==> config.mk <==
export PLATFORM = ihp-sg13g2
export DESIGN_NAME = spi_word_master
export DESIGN_NICKNAME = d
export VERILOG_FILES = /design/src/rtl/spi_word_master.sv
export SDC_FILE = /design/constraint.sdc
export NUM_CORES = 1
export LEC_CHECK = 0
export BUFFER_PORTS_ARGS = -buffer_cell sg13g2_buf_4
export CAP_MARGIN = 15
export CORE_MARGIN = 30
export CORE_UTILIZATION = 29
export CTS_CLUSTER_DIAMETER = 100
export DETAILED_ROUTE_END_ITERATION = 8
export GPL_TIMING_DRIVEN = 1
export PLACE_DENSITY = 0.53
export SYNTH_ARGS = -nofsm -noshare
export SYNTH_HDL_FRONTEND = slang
export SYNTH_SLANG_ARGS = --single-unit
==> constraint.sdc <==
create_clock -name CLK -period 1.8 [get_ports CLK]
set_input_delay 0.54 -clock CLK [delete_from_list [all_inputs] [get_ports CLK]]
set_output_delay 0.54 -clock CLK [all_outputs]
set_load 0.01 [all_outputs]
==> src/rtl/spi_word_master.sv <==
// spi_word_master: SPI mode-3 controller that shifts one or two 16-bit words under a single chip select.
//   CLK/NRST            : system clock, asynchronous active-low reset
//   start, two_word     : frame request and frame length (sampled in IDLE)
//   tx_word0/tx_word1   : words sent MSB first, captured when start is accepted
//   busy/done           : frame in progress / one-cycle end-of-frame pulse
//   rx_word0/rx_word1   : words received on POCI
//   CS/SCK/PICO/POCI    : SPI pins (CS active low, SCK idles high)
//   SPI_WORD_MASTER_IRQ_EN adds irq_clr input and sticky irq output.
`timescale 1ns/1ps
module spi_word_master #(
    parameter int CLK_DIV = 2
) (
    input  logic        CLK,
    input  logic        NRST,
    input  logic        start,
    input  logic        two_word,
    input  logic [15:0] tx_word0,
    input  logic [15:0] tx_word1,
    output logic        busy,
    output logic        done,
    output logic [15:0] rx_word0,
    output logic [15:0] rx_word1,
`ifdef SPI_WORD_MASTER_IRQ_EN
    input  logic        irq_clr,
    output logic        irq,
`endif
    output logic        CS,
    output logic        SCK,
    output logic        PICO,
    input  logic        POCI
);
    localparam logic [2:0] IDLE = 3'd0, SETUP = 3'd1, SCK_LO = 3'd2, SCK_HI = 3'd3, HOLD = 3'd4, GAP = 3'd5;
    localparam logic [8:0] PH_LAST  = 9'(CLK_DIV - 1);
    localparam logic [8:0] GAP_LAST = 9'(2 * CLK_DIV - 1);
    logic [2:0]  state_q, state_d;
    logic [8:0]  cnt_q, cnt_d;
    logic [3:0]  bit_q, bit_d;
    logic        word_q, word_d, two_q, two_d;
    logic [15:0] tx1_q, tx1_d, tx_sh_q, tx_sh_d, rx_sh_q, rx_sh_d, rx0_q, rx0_d, rx1_q, rx1_d;
    logic        cs_q, cs_d, sck_q, sck_d, busy_q, busy_d, done_q, done_d;
    logic        phase_end;
    assign phase_end = cnt_q == ((state_q == GAP) ? GAP_LAST : PH_LAST);
    always_comb begin
        state_d = state_q;
        bit_d   = bit_q;
        word_d  = word_q;
        two_d   = two_q;
        tx1_d   = tx1_q;
        tx_sh_d = tx_sh_q;
        rx_sh_d = rx_sh_q;
        rx0_d   = rx0_q;
        rx1_d   = rx1_q;
        cs_d    = cs_q;
        sck_d   = sck_q;
        busy_d  = busy_q;
        done_d  = 1'b0;
        cnt_d   = (state_q == IDLE || phase_end) ? 9'd0 : cnt_q + 9'd1;
        case (state_q)
            IDLE: if (start) begin
                state_d = SETUP;
                cs_d    = 1'b0;
                busy_d  = 1'b1;
                tx_sh_d = tx_word0;
                tx1_d   = tx_word1;
                two_d   = two_word;
                bit_d   = 4'd0;
                word_d  = 1'b0;
            end
            SETUP: if (phase_end) begin
                state_d = SCK_LO;
                sck_d   = 1'b0;
            end
            SCK_LO: if (phase_end) begin
                state_d = SCK_HI;
                sck_d   = 1'b1;
                rx_sh_d = {rx_sh_q[14:0], POCI};
            end
            SCK_HI: if (phase_end) begin
                if (bit_q != 4'd15) begin
                    state_d = SCK_LO;
                    sck_d   = 1'b0;
                    tx_sh_d = tx_sh_q << 1;
                    bit_d   = bit_q + 4'd1;
                end else begin
                    rx0_d = word_q ? rx0_q : rx_sh_q;
                    rx1_d = word_q ? rx_sh_q : rx1_q;
                    bit_d = 4'd0;
                    // Second word follows immediately: its leading falling edge is this one.
                    if (!word_q && two_q) begin
                        state_d = SCK_LO;
                        sck_d   = 1'b0;
                        word_d  = 1'b1;
                        tx_sh_d = tx1_q;
                    end else begin
                        state_d = HOLD;
                    end
                end
            end
            HOLD: if (phase_end) begin
                state_d = GAP;
                cs_d    = 1'b1;
            end
            GAP: if (phase_end) begin
                state_d = IDLE;
                busy_d  = 1'b0;
                done_d  = 1'b1;
                tx_sh_d = 16'd0;
            end
            default: state_d = IDLE;
        endcase
    end
    always_ff @(posedge CLK or negedge NRST) begin
        if (!NRST) begin
            state_q <= IDLE;
            cnt_q   <= 9'd0;
            bit_q   <= 4'd0;
            word_q  <= 1'b0;
            two_q   <= 1'b0;
            tx1_q   <= 16'd0;
            tx_sh_q <= 16'd0;
            rx_sh_q <= 16'd0;
            rx0_q   <= 16'd0;
            rx1_q   <= 16'd0;
            cs_q    <= 1'b1;
            sck_q   <= 1'b1;
            busy_q  <= 1'b0;
            done_q  <= 1'b0;
        end else begin
            state_q <= state_d;
            cnt_q   <= cnt_d;
            bit_q   <= bit_d;
            word_q  <= word_d;
            two_q   <= two_d;
            tx1_q   <= tx1_d;
            tx_sh_q <= tx_sh_d;
            rx_sh_q <= rx_sh_d;
            rx0_q   <= rx0_d;
            rx1_q   <= rx1_d;
            cs_q    <= cs_d;
            sck_q   <= sck_d;
            busy_q  <= busy_d;
            done_q  <= done_d;
        end
    end
`ifdef SPI_WORD_MASTER_IRQ_EN
    logic irq_q;
    // Setting on both the edge that raises done and the done cycle itself lets set win over a clear seen with done.
    always_ff @(posedge CLK or negedge NRST) begin
        if (!NRST) irq_q <= 1'b0;
        else       irq_q <= done_d | done_q | (irq_q & ~irq_clr);
    end
    assign irq = irq_q;
`endif
    assign CS       = cs_q;
    assign SCK      = sck_q;
    assign PICO     = tx_sh_q[15];
    assign busy     = busy_q;
    assign done     = done_q;
    assign rx_word0 = rx0_q;
    assign rx_word1 = rx1_q;
endmodule

==> metrics.log, run 1 <==
[metrics] outcome: complete, but fails checks
[metrics] violations in the final reports: max-fanout violations
[metrics] global-route total usage across every layer: 3.99%
[metrics] Synth top area share: 59.9%
[metrics] DP Wirelength: 12.3 mm
[metrics] Hold Crit Endpoint: tx1_q[3]
[metrics] Die Span X: 230 um
[metrics] wire length after detailed routing: 15.7 mm
[metrics] number of buffers created by CTS: 17
[metrics] Core ar.: around 28,000 um2
[metrics] per-cell routed wire length: 31.7 um
[metrics] most used flip-flop cell after synthesis: sg13g2_dfrbpq_1
[metrics] total number of tap cells: 0
[metrics] count of unique library cells instantiated by Yosys: 31
[metrics] length of the first detailed-routing pass in iterations: 4
[metrics] leading cell type in the layout, fill and taps excluded: sg13g2_dfrbpq_1
[metrics] fraction of final layout cells with drive strength greater than 1: 22.3%
[metrics] overall power of the completed layout: 7.31 mW
[metrics] DR iter-0 viols: just under 90
[metrics] crit-path leading delay family: simple AND/OR/NAND/NOR gates
[metrics] number of cells in the finished layout apart from fillers: slightly below 500
[metrics] TritonCTS clock tree: built
[metrics] combined buffer and inverter count along the critical path: 2
[metrics] Die Height: 230 um
[metrics] register-to-register setup slack: slightly below 0.3 ns
[metrics] fraction of power consumed by combinational cells: 17.3%
[metrics] final weighted congestion of routability-driven global placement: between 0.5 and 0.6
[metrics] f_max: 665 MHz
[metrics] reported net switching power: 1.49 mW
[metrics] Total Neg Setup Slack: 0 ns
[metrics] top cells by area, synth: sg13g2_dfrbpq_1 60%, sg13g2_mux2_1 20%, sg13g2_a22oi_1 2.7%
[metrics] remaining global-route overflow: 0
[metrics] worst setup timing slack at the placement stage: roughly 0.31 ns
[metrics] cell depth of the worst min-delay path: 1
[metrics] Worst Path Required: 1.98 ns
[metrics] cell area after technology mapping: 8350 um2
[metrics] max-slew headroom at the worst pin: 86.4%
[metrics] cell with the most instances on the worst path: sg13g2_buf_1
[metrics] Slew @ Worst Pin: 0.340 ns
[metrics] Worst Setup Start Kind: register
[metrics] post-detailed-route DRC marker count: 0
[metrics] buffer type at the clock tree root: sg13g2_buf_8
[metrics] setup ws final: 0.296 ns
[metrics] Setup Buffers After CTS: 0
[metrics] total internal power: 5.82 mW
[metrics] Avg Synthesized Cell Area: about 23 um2
[metrics] Max-Cap Viols: 0
[metrics] number of antenna violations at the first check in global routing: 0
[metrics] end-of-flow core utilization: 36.9%
[metrics] beginning of the critical path: cnt_q[5]
[metrics] worst-skew pair later-pin latency: ~0.3 ns
[metrics] number of nets in the synthesized netlist: 403
[metrics] largest area contributor in the netlist: sg13g2_dfrbpq_1
[metrics] part of the cycle the worst path needs: 83.6%
[metrics] via density per instance: 6.10
[metrics] Post-Syn Instances: 366
[metrics] I/O pin total: between 70 and 80
[metrics] first-pass GRT wire length: around 23 mm
[metrics] pins over their fanout limit: 1
[metrics] Synthesis Warnings: 1
[metrics] standard-cell rows: 44
[metrics] number of global-route vias before repair: approximately 3,300
[metrics] Final Cell Area: 10,400 um2
[metrics] register bit total from synthesis: 102
[metrics] post-CTS resize count: 0
[metrics] Finish-stage setup viols: 0
[metrics] Power Density: 706 nW/um2
[metrics] Metal4 Routed Length: around 130 um
[metrics] reg2reg end: tx_sh_q[7]
[metrics] Metal2 layer wirelength in the final routing: 7.77 mm
[metrics] max incr delay on CP: around 0.22 ns
[metrics] Layout Nets: 522
[metrics] worst hold slack after final layout: between 0.3 and 0.4 ns
[metrics] Cells after DPL: 466
[metrics] class of the most critical hold timing path: reg -> reg
[metrics] initial core utilization: a little under 30%
[metrics] Reg-to-Reg Start: cnt_q[5]
[metrics] CTS Hold Buffers Added: 0
[metrics] number of nets with antenna violations after detailed routing: 0
[metrics] final-report max-slew violation count: 0
[metrics] data arrival time of the worst path: 1.68 ns
[metrics] switching power as a share of total power: 20.3%
[metrics] setup repair after global routing missed its margin: no
[metrics] register area share after synthesis: 59.9%
[metrics] chain of cells forming the critical path: nor4_2 -> nand3_1 -> buf_1 -> or3_1 -> a21oi_2 -> buf_1 -> mux2_1
[metrics] Hold Path Origin: tx1_q[3]
[metrics] clock slew at the register clock pins of the worst setup and hold paths: 0.03 ns
[metrics] static leakage: 1190 nW
[metrics] P&R area growth vs syn: 24.2%
[metrics] part of the total power dissipated in the clock network: 27.6%
[metrics] pin count of the biggest net entering global routing: 17
[metrics] largest clock skew in the final design: 0.00923 ns
[metrics] diodes inserted: 0
[metrics] peak fanout along the critical path: 8
[metrics] Tmin final: 1.50 ns
[metrics] overall via count from detail_route: approximately 3,000
[metrics] Fillers: 1,693
[metrics] critical path type: reg -> reg
[metrics] endpoint kind of the worst setup timing path: register
[metrics] Reg power frac: 55.1%
[metrics] overall die area: 52,700 um2
[metrics] H-tree lvl count: 4
[metrics] maximum clock insertion buffer count: 2
[metrics] clock sinks: 102
[metrics] routed wire length on Metal3: about 7.8 mm
[metrics] cell at the slowest stage of the critical path: sg13g2_buf_1
[metrics] path depth of the worst reg2reg path: 7
[metrics] VDD IR-drop max: around 0.0053 V
[metrics] most used cells in the layout excluding fill and tap cells: 102 x sg13g2_dfrbpq_1, 91 x sg13g2_mux2_1, 74 x sg13g2_buf_4, 39 x sg13g2_buf_1, 34 x sg13g2_inv_1
[metrics] number of port buffers: 73
[metrics] placed cell areas: 9560 um2
[metrics] final number of hold-violating endpoints: 0
synthesized netlist by cell type (3+ instances only):
library cell,number
sg13g2_dfrbpq_1,102
sg13g2_mux2_1,91
sg13g2_inv_1,24
sg13g2_a22oi_1,21
sg13g2_nor2_1,21
sg13g2_buf_1,12
sg13g2_a21oi_1,11
sg13g2_nand2_1,11
sg13g2_o21ai_1,9
sg13g2_nor3_1,7
sg13g2_a21o_1,6
sg13g2_mux2_2,6
sg13g2_nand3_1,5
sg13g2_xor2_1,5
sg13g2_and4_1,4
sg13g2_xnor2_1,4
sg13g2_buf_2,3
sg13g2_buf_4,3
sg13g2_nand2b_1,3
power by group through the flow:
stage               clock network [mW]  registers [mW]  logic (mW)
finish                            2.02            4.03        1.27
global route                      2.14            4.09        1.40
CTS                               2.06            4.04        1.28
global placement                     0            4.06        1.26
detailed placement                   0            4.06        1.27
floorplan                            0            3.98       0.963
cells by family after synthesis:
family                    Yosys count  share of synthesized area, %
AOI/OAI and AO/OA                  48                          5.99
xor gates and xnor gates            9                          1.57
buffers and inverters              44                          4.02
DFF                               102                          59.9
muxes                              97                          21.2
and+or+nand+nor                    66                          7.33
final cells by class:
type	count	area, um2	share of cell area [%]
clock buffers	17	749	7.23
clock inverters	10	54.4	0.525
flip-flops and latches	102	5000	48.2
multi-input cells	220	3010	29.1
repair buffers	120	1420	13.7
inverters	24	131	1.26
how the worst max path moves through the flow:
stage | depth (start not counted) | end | slack, ns
global route | 7 | tx_sh_q[11] | 0.20
detailed placement | 7 | tx_sh_q[6] | 0.31
floorplan | 5 | tx_sh_q[10] | 0.45
global placement | 7 | tx_sh_q[6] | 0.31
finish | 7 | tx_sh_q[7] | 0.30
CTS | 7 | tx_sh_q[12] | 0.29
registers in the layout (all words and copies together), names as in the netlist:
register / cells
tx_sh_q: 16
rx_word1: 16
busy: 1
SCK: 1
word_q: 1
done: 1
bit_q: 4
rx_word0: 16
two_q: 1
tx1_q: 16
cnt_q: 9
rx_sh_q: 16
state_q: 3
CS: 1
metal layers:
metal   track usage, %  part of all wire, %
Metal5               0                    0
Metal4          0.0419                 0.83
Metal3            7.17                   50
Metal2            8.89                   50
Note: power is estimated with default switching activity, not from simulation.
==> inputs of run 2 (changes only) <==
==> constraint.sdc (replaced) <==
create_clock -name CLK -period 1.5 [get_ports CLK]
set_input_delay 0.45 -clock CLK [delete_from_list [all_inputs] [get_ports CLK]]
set_output_delay 0.45 -clock CLK [all_outputs]
set_load 0.01 [all_outputs]
==> run 2 against run 1 <==
Net effect:
- the run still ends with max-fanout violations unresolved
- combinational power up 26%
- final cell count is 2.2% higher
- flip-flop and latch count unchanged
- wire length rose by 1.9%
- via count is 0.96% higher
- largest cell class unchanged
==> metrics.log, run 2 (synthesis gave the netlist of run 1 again) <==
[metrics] data arrival time of the worst path: 1.56 ns (-0.12 ns)
[metrics] Max-Cap Viols: 0 (unchanged)
[metrics] Total Neg Setup Slack: 0 ns (unchanged)
[metrics] Fillers: 1,713 (+1.2%)
[metrics] DP Wirelength: 12.6 mm (+2.7%)
[metrics] critical path type: reg -> reg
[metrics] Worst Path Required: 1.68 ns (-0.30 ns)
[metrics] end-of-flow core utilization: 37.5% (+0.61 points)
[metrics] outcome: complete, but fails checks
[metrics] number of nets with antenna violations after detailed routing: 0 (unchanged)
[metrics] standard-cell rows: 44 (unchanged)
[metrics] storage element area: 5000 um2 (unchanged)
[metrics] f_max: 725 MHz (+9.0%)
[metrics] DR iter-0 viols: 90 (+1.1%)
[metrics] class of the most critical hold timing path: reg -> reg
[metrics] length of the first detailed-routing pass in iterations: 4 (unchanged)
[metrics] Setup Buffers After CTS: 0 (unchanged)
[metrics] Tmin final: 1.38 ns (-0.125 ns)
[metrics] P&R area growth vs syn: 26.3%
[metrics] first-pass GRT wire length: 24.2 mm (+3.9%)
[metrics] number of global-route vias before repair: 3,398 (+4.5%)
[metrics] footprint of the multi-input gates: 3020 um2 (+0.12%)
[metrics] VDD IR-drop max: 0.00995 V (+90%)
[metrics] chain of cells forming the critical path: nand3b_1 -> xnor2_1 -> nor3_2 -> nor2b_2 -> buf_2 -> mux2_1
[metrics] combined buffer and inverter count along the critical path: 1 (-1)
[metrics] maximum clock insertion buffer count: 2 (unchanged)
[metrics] buffer type at the clock tree root: sg13g2_buf_8
[metrics] Slew @ Worst Pin: 0.239 ns (-0.101 ns)
[metrics] global-route total usage across every layer: 4.19% (+0.20 points)
[metrics] pins over their fanout limit: 1 (unchanged)
[metrics] Finish-stage setup viols: 0 (unchanged)
[metrics] number of antenna violations at the first check in global routing: 0 (unchanged)
[metrics] overall die area: 52,700 um2 (unchanged)
[metrics] Layout Nets: 533 (+2.1%)
[metrics] initial core utilization: 29.7% (unchanged)
[metrics] max incr delay on CP: 0.23 ns (about the same)
[metrics] violations in the final reports: max-fanout violations
[metrics] clock slew at the register clock pins of the worst setup and hold paths: 0.03 ns (about the same)
[metrics] worst-skew pair later-pin latency: 0.30 ns (about the same)
[metrics] per-cell routed wire length: 31.6 um (-0.33%)
[metrics] final number of hold-violating endpoints: 0 (unchanged)
[metrics] overall via count from detail_route: 3,036 (+0.96%)
[metrics] max-slew headroom at the worst pin: 90.5% (+4.0 points)
[metrics] wire length after detailed routing: 15.9 mm (+1.9%)
[metrics] largest clock skew in the final design: 0.00526 ns (-0.00397 ns)
[metrics] crit-path leading delay family: simple AND/OR/NAND/NOR gates
[metrics] Worst Setup Start Kind: register
[metrics] I/O pin total: 74 (unchanged)
[metrics] Die Height: 230 um (unchanged)
[metrics] final weighted congestion of routability-driven global placement: 0.524 (+0.36%)
[metrics] pin count of the biggest net entering global routing: 17 (unchanged)
[metrics] leading cell type in the layout, fill and taps excluded: sg13g2_dfrbpq_1
[metrics] number of port buffers: 73 (unchanged)
[metrics] Power Density: 839 nW/um2 (+19%)
[metrics] cell at the slowest stage of the critical path: sg13g2_dfrbpq_1
[metrics] peak fanout along the critical path: 8 (unchanged)
[metrics] remaining global-route overflow: 0 (unchanged)
[metrics] diodes inserted: 0 (unchanged)
[metrics] fraction of final layout cells with drive strength greater than 1: 24.2% (+1.9 points)
[metrics] post-detailed-route DRC marker count: 0 (unchanged)
[metrics] number of buffers created by CTS: 17 (unchanged)
[metrics] static leakage: 1180 nW (-1.1%)
[metrics] H-tree lvl count: 4 (unchanged)
[metrics] part of the cycle the worst path needs: 92.0% (+8.4 points)
[metrics] Core ar.: 28,100 um2 (unchanged)
[metrics] final-report max-slew violation count: 0 (unchanged)
[metrics] total number of tap cells: 0 (unchanged)
[metrics] Die Span X: 230 um (unchanged)
[metrics] via density per instance: 6.02 (-1.2%)
[metrics] TritonCTS clock tree: built
[metrics] setup repair after global routing missed its margin: no
[metrics] clock sinks: 102 (unchanged)
[metrics] endpoint kind of the worst setup timing path: register
[metrics] most used cells in the layout excluding fill and tap cells: 102 x sg13g2_dfrbpq_1, 91 x sg13g2_mux2_1, 76 x sg13g2_buf_4, 39 x sg13g2_buf_1, 34 x sg13g2_inv_1
[run 2: cell types whose count changed in the layout (fill, tap and decap cells not counted)]
cell / change
sg13g2_nor2b_2: +1
sg13g2_nor2b_1: -1
sg13g2_buf_2: +5
sg13g2_buf_4: +2
sg13g2_buf_8: +4
[run 2: metrics by stage]
| step | worst slack, ns | total power, mW | hold WS, ns | std cells | area [um2] |
|---|---|---|---|---|---|
| 3_3_place_gp | 0.107 | 6.44 | 0.305 | 477 | 9730 |
| 5_1_grt | 0.0449 | 9.22 | 0.313 | 504 | 10500 |
| 4_1_cts | 0.0697 | 8.91 | 0.316 | 504 | 10500 |
| 6_report | 0.120 | 8.84 | 0.312 | 504 | 10500 |
| 3_5_place_dp | 0.0727 | 6.47 | 0.308 | 477 | 9730 |
| 2_1_floorplan | 0.172 | 5.93 | 0.286 | 366 | 8350 |
[run 2: cell type report]
| type | instances | share of cell area (%) |
|---|---|---|
| Clock buffer | 17 | 7.11 |
| Clock inverter | 10 | 0.517 |
| Inverter | 24 | 1.24 |
| Multi-Input combinational cell | 220 | 28.6 |
| Sequential cell | 102 | 47.4 |
| Timing Repair Buffer | 131 | 15.1 |
[run 2: timing repair]
| action | in CTS | in global routing |
|---|---|---|
| setup endpoints to repair | 0 | 15 |
| hold buffers | 0 | 0 |
| resized for setup | 0 | 1 |
[run 2: routing by layer]
metal	track usage (%)	wire length (um)
Metal2	9.58	8010
Metal4	0.0168	129
Metal3	7.36	7810
Metal5	0	0
[run 2: where the power goes]
| part | switching [mW] | internal [mW] |
|---|---|---|
| logic | 0.735 | 0.864 |
| registers | 0.273 | 4.55 |
| clock network | 0.803 | 1.62 |
| total | 1.81 | 7.03 |
[run 2: tightest hold or removal path: stages (launching register included)]
cell,delay (ns)
sg13g2_dfrbpq_1,0.18
sg13g2_inv_1,0.05
sg13g2_a22oi_1,0.05
[run 2: final timing paths]
check                      startpoint           end  slack, ns  depth (start not counted)
max                        state_q[0]   rx_word0[0]       0.12                          6
min                               SCK           SCK       0.31                          2
max reg2reg                state_q[0]   rx_word0[0]       0.12                          6
min reg2reg                       SCK           SCK       0.31                          2
max in group asynchronous        NRST  rx_word1[10]       0.71                          3
min in group asynchronous        NRST      tx1_q[8]       0.38                          1
==> inputs of run 3 (changes only) <==
==> constraint.sdc (replaced) <==
create_clock -name CLK -period 1.3 [get_ports CLK]
set_input_delay 0.39 -clock CLK [delete_from_list [all_inputs] [get_ports CLK]]
set_output_delay 0.39 -clock CLK [all_outputs]
set_load 0.01 [all_outputs]
==> run 3 against run 2 <==
Net effect:
- the run still ends with max-fanout violations unresolved
- die area unchanged
- setup slack worse by 0.12 ns
- via count increased by 2.2%
- critical path depth increased by 1
- final cell count is 5.2% higher
- critical endpoint is now tx_sh_q[3]
==> metrics.log, run 3 (synthesis gave the netlist of run 1 again) <==
[metrics] outcome: complete, but fails checks
[metrics] violations in the final reports: max-fanout violations
[metrics] fraction of final layout cells with drive strength greater than 1: 27.0% (+2.8 points)
[metrics] setup repair after global routing missed its margin: yes
[metrics] static leakage: 1160 nW (-1.7%)
[metrics] per-cell routed wire length: 30.3 um (-4.2%)
[metrics] endpoint kind of the worst setup timing path: register
[metrics] number of global-route vias before repair: 3,549 (+4.4%)
[metrics] part of the cycle the worst path needs: 99.9% (+7.9 points)
[metrics] Worst Setup Start Kind: register
[metrics] Layout Nets: 559 (+4.9%)
[metrics] total number of tap cells: 0 (unchanged)
[metrics] class of the most critical hold timing path: in -> reg
[metrics] f_max: 770 MHz (+6.2%)
[metrics] Worst Path Required: 1.48 ns (-0.20 ns)
[metrics] standard-cell rows: 44 (unchanged)
[metrics] overall power of the completed layout: 10.4 mW (+17%)
[metrics] number of cells in the finished layout apart from fillers: 530 (+5.2%)
[metrics] number of port buffers: 73 (unchanged)
[metrics] global-route total usage across every layer: 4.13% (-0.054 points)
[metrics] data arrival time of the worst path: 1.48 ns (-0.08 ns)
[metrics] Final Cell Area: 11,000 um2 (+4.0%)
[metrics] Slew @ Worst Pin: 0.257 ns (+0.0181 ns)
[metrics] worst setup timing slack at the placement stage: -0.0347 ns (-0.107 ns)
[metrics] most used cells in the layout excluding fill and tap cells: 100 x sg13g2_dfrbpq_1, 91 x sg13g2_mux2_1, 77 x sg13g2_buf_4, 48 x sg13g2_buf_1, 34 x sg13g2_inv_1
[metrics] footprint of the multi-input gates: 3020 um2 (+0.12%)
[metrics] Reg-to-Reg Start: state_q[1]
[metrics] clock slew at the register clock pins of the worst setup and hold paths: 0.03 ns (about the same)
[metrics] Max-Cap Viols: 0 (unchanged)
[metrics] largest clock skew in the final design: 0.00590 ns (+0.000637 ns)
[metrics] Fillers: 1,715 (+0.12%)
[metrics] peak fanout along the critical path: 6 (-2)
[metrics] final weighted congestion of routability-driven global placement: 0.513 (-2.0%)
[metrics] Power Density: 948 nW/um2 (+13%)
[metrics] TritonCTS clock tree: built
[metrics] Die Height: 230 um (unchanged)
[metrics] max incr delay on CP: 0.18 ns (-0.05 ns)
[metrics] buffer type at the clock tree root: sg13g2_buf_8
[metrics] setup ws final: 0.00151 ns (-0.119 ns)
[metrics] length of the first detailed-routing pass in iterations: 4 (unchanged)
[metrics] Die Span X: 230 um (unchanged)
[metrics] first-pass GRT wire length: 24.0 mm (-0.78%)
[metrics] H-tree lvl count: 4 (unchanged)
[metrics] remaining global-route overflow: 0 (unchanged)
[metrics] pins over their fanout limit: 1 (unchanged)
[metrics] overall die area: 52,700 um2 (unchanged)
[metrics] max-slew headroom at the worst pin: 89.7% (-0.72 points)
[metrics] CTS Hold Buffers Added: 0 (unchanged)
[metrics] clock sinks: 102 (unchanged)
[metrics] maximum clock insertion buffer count: 2 (unchanged)
[metrics] final-report max-slew violation count: 0 (unchanged)
[metrics] worst hold slack after final layout: 0.280 ns (-0.0324 ns)
[metrics] number of buffers created by CTS: 17 (unchanged)
[metrics] path depth of the worst reg2reg path: 7 (+1)
[metrics] destination of the critical timing path: tx_sh_q[3]
[metrics] number of nets with antenna violations after detailed routing: 0 (unchanged)
[metrics] Cells after DPL: 499 (+4.6%)
[metrics] beginning of the critical path: state_q[1]
[metrics] worst-skew pair later-pin latency: 0.30 ns (about the same)
[metrics] cell at the slowest stage of the critical path: sg13g2_dfrbpq_1
[metrics] reg2reg end: tx_sh_q[3]
[metrics] Tmin final: 1.30 ns (-0.0811 ns)
[metrics] critical path type: reg -> reg
[metrics] Core ar.: 28,100 um2 (unchanged)
[metrics] final number of hold-violating endpoints: 0 (unchanged)
[metrics] VDD IR-drop max: 0.00948 V (-4.8%)
[metrics] DR iter-0 viols: 65 (-28%)
[metrics] leading cell type in the layout, fill and taps excluded: sg13g2_dfrbpq_1
[metrics] overall via count from detail_route: 3,104 (+2.2%)
[metrics] pin count of the biggest net entering global routing: 17 (unchanged)
[metrics] initial core utilization: 29.7% (unchanged)
[metrics] placed cell areas: 9970 um2 (+2.4%)
[metrics] Total Neg Setup Slack: 0 ns (unchanged)
[metrics] Finish-stage setup viols: 0 (unchanged)
[metrics] wire length after detailed routing: 16.1 mm (+0.70%)
[metrics] end-of-flow core utilization: 39.0% (+1.5 points)
[metrics] via density per instance: 5.86 (-2.8%)
[metrics] number of antenna violations at the first check in global routing: 0 (unchanged)
[metrics] DP Wirelength: 12.7 mm (+0.33%)
[metrics] storage element area: 5000 um2 (about the same)
[metrics] post-detailed-route DRC marker count: 0 (unchanged)
[metrics] P&R area growth vs syn: 31.3%
[metrics] register-to-register setup slack: 0.002 ns (-0.12 ns)
[metrics] diodes inserted: 0 (unchanged)
[metrics] I/O pin total: 74 (unchanged)
[metrics] chain of cells forming the critical path: buf_2 -> nand2b_1 -> a21o_1 -> or3_1 -> a21oi_2 -> buf_8 -> mux2_2
-- run 3: area by class of cell --
| cell class | count | area share [%] |
|---|---|---|
| clock buffer | 17 | 6.84 |
| clock inverter | 10 | 0.497 |
| inverter | 24 | 1.19 |
| multi-input combinational | 220 | 27.6 |
| sequential | 102 | 45.6 |
| timing repair buffer | 157 | 18.3 |
-- run 3: worst max-delay path: cells and delay by family (launching register included) --
family / cells / cell delay (ns)
compound gates: 2 / 0.31
buf+inv: 2 / 0.24
flops: 1 / 0.18
mux: 1 / 0.18
simple gates: 2 / 0.27
-- run 3: worst min-delay path by stage --
stage / startpoint / end / slack [ns] / cells past startpoint
5_1_grt: tx_word1[3] / tx1_q[3] / 0.24 / 2
2_1_floorplan: CS / CS / 0.29 / 2
4_1_cts: start / word_q / 0.25 / 2
6_report: start / word_q / 0.28 / 2
3_5_place_dp: tx_sh_q[6] / tx_sh_q[6] / 0.31 / 1
3_3_place_gp: CS / CS / 0.30 / 2
-- run 3: timing repair --
| item | 4_1_cts | 5_1_grt |
|---|---|---|
| resized for setup | 3 | 18 |
| setup buffers | 1 | 4 |
| endpoints found under the hold margin | 0 | 0 |
| endpoints found under the setup margin | 30 | 77 |
| pin swaps | 4 | 5 |
| cloned | 0 | 0 |
-- run 3: metal layers --
layer	wire, um	vias up	global-route usage (%)
Metal4	55	0	0
Metal5	0	-	0
Metal1	-	1691	-
Metal3	7700	8	7.35
Metal2	8310	1405	9.36
-- run 3: report_power, final --
part / total [mW] / internal, mW / switching (mW)
Clock: 2.78 / 1.87 / 0.919
Sequential: 5.53 / 5.25 / 0.278
Combinational: 2.07 / 1.15 / 0.922
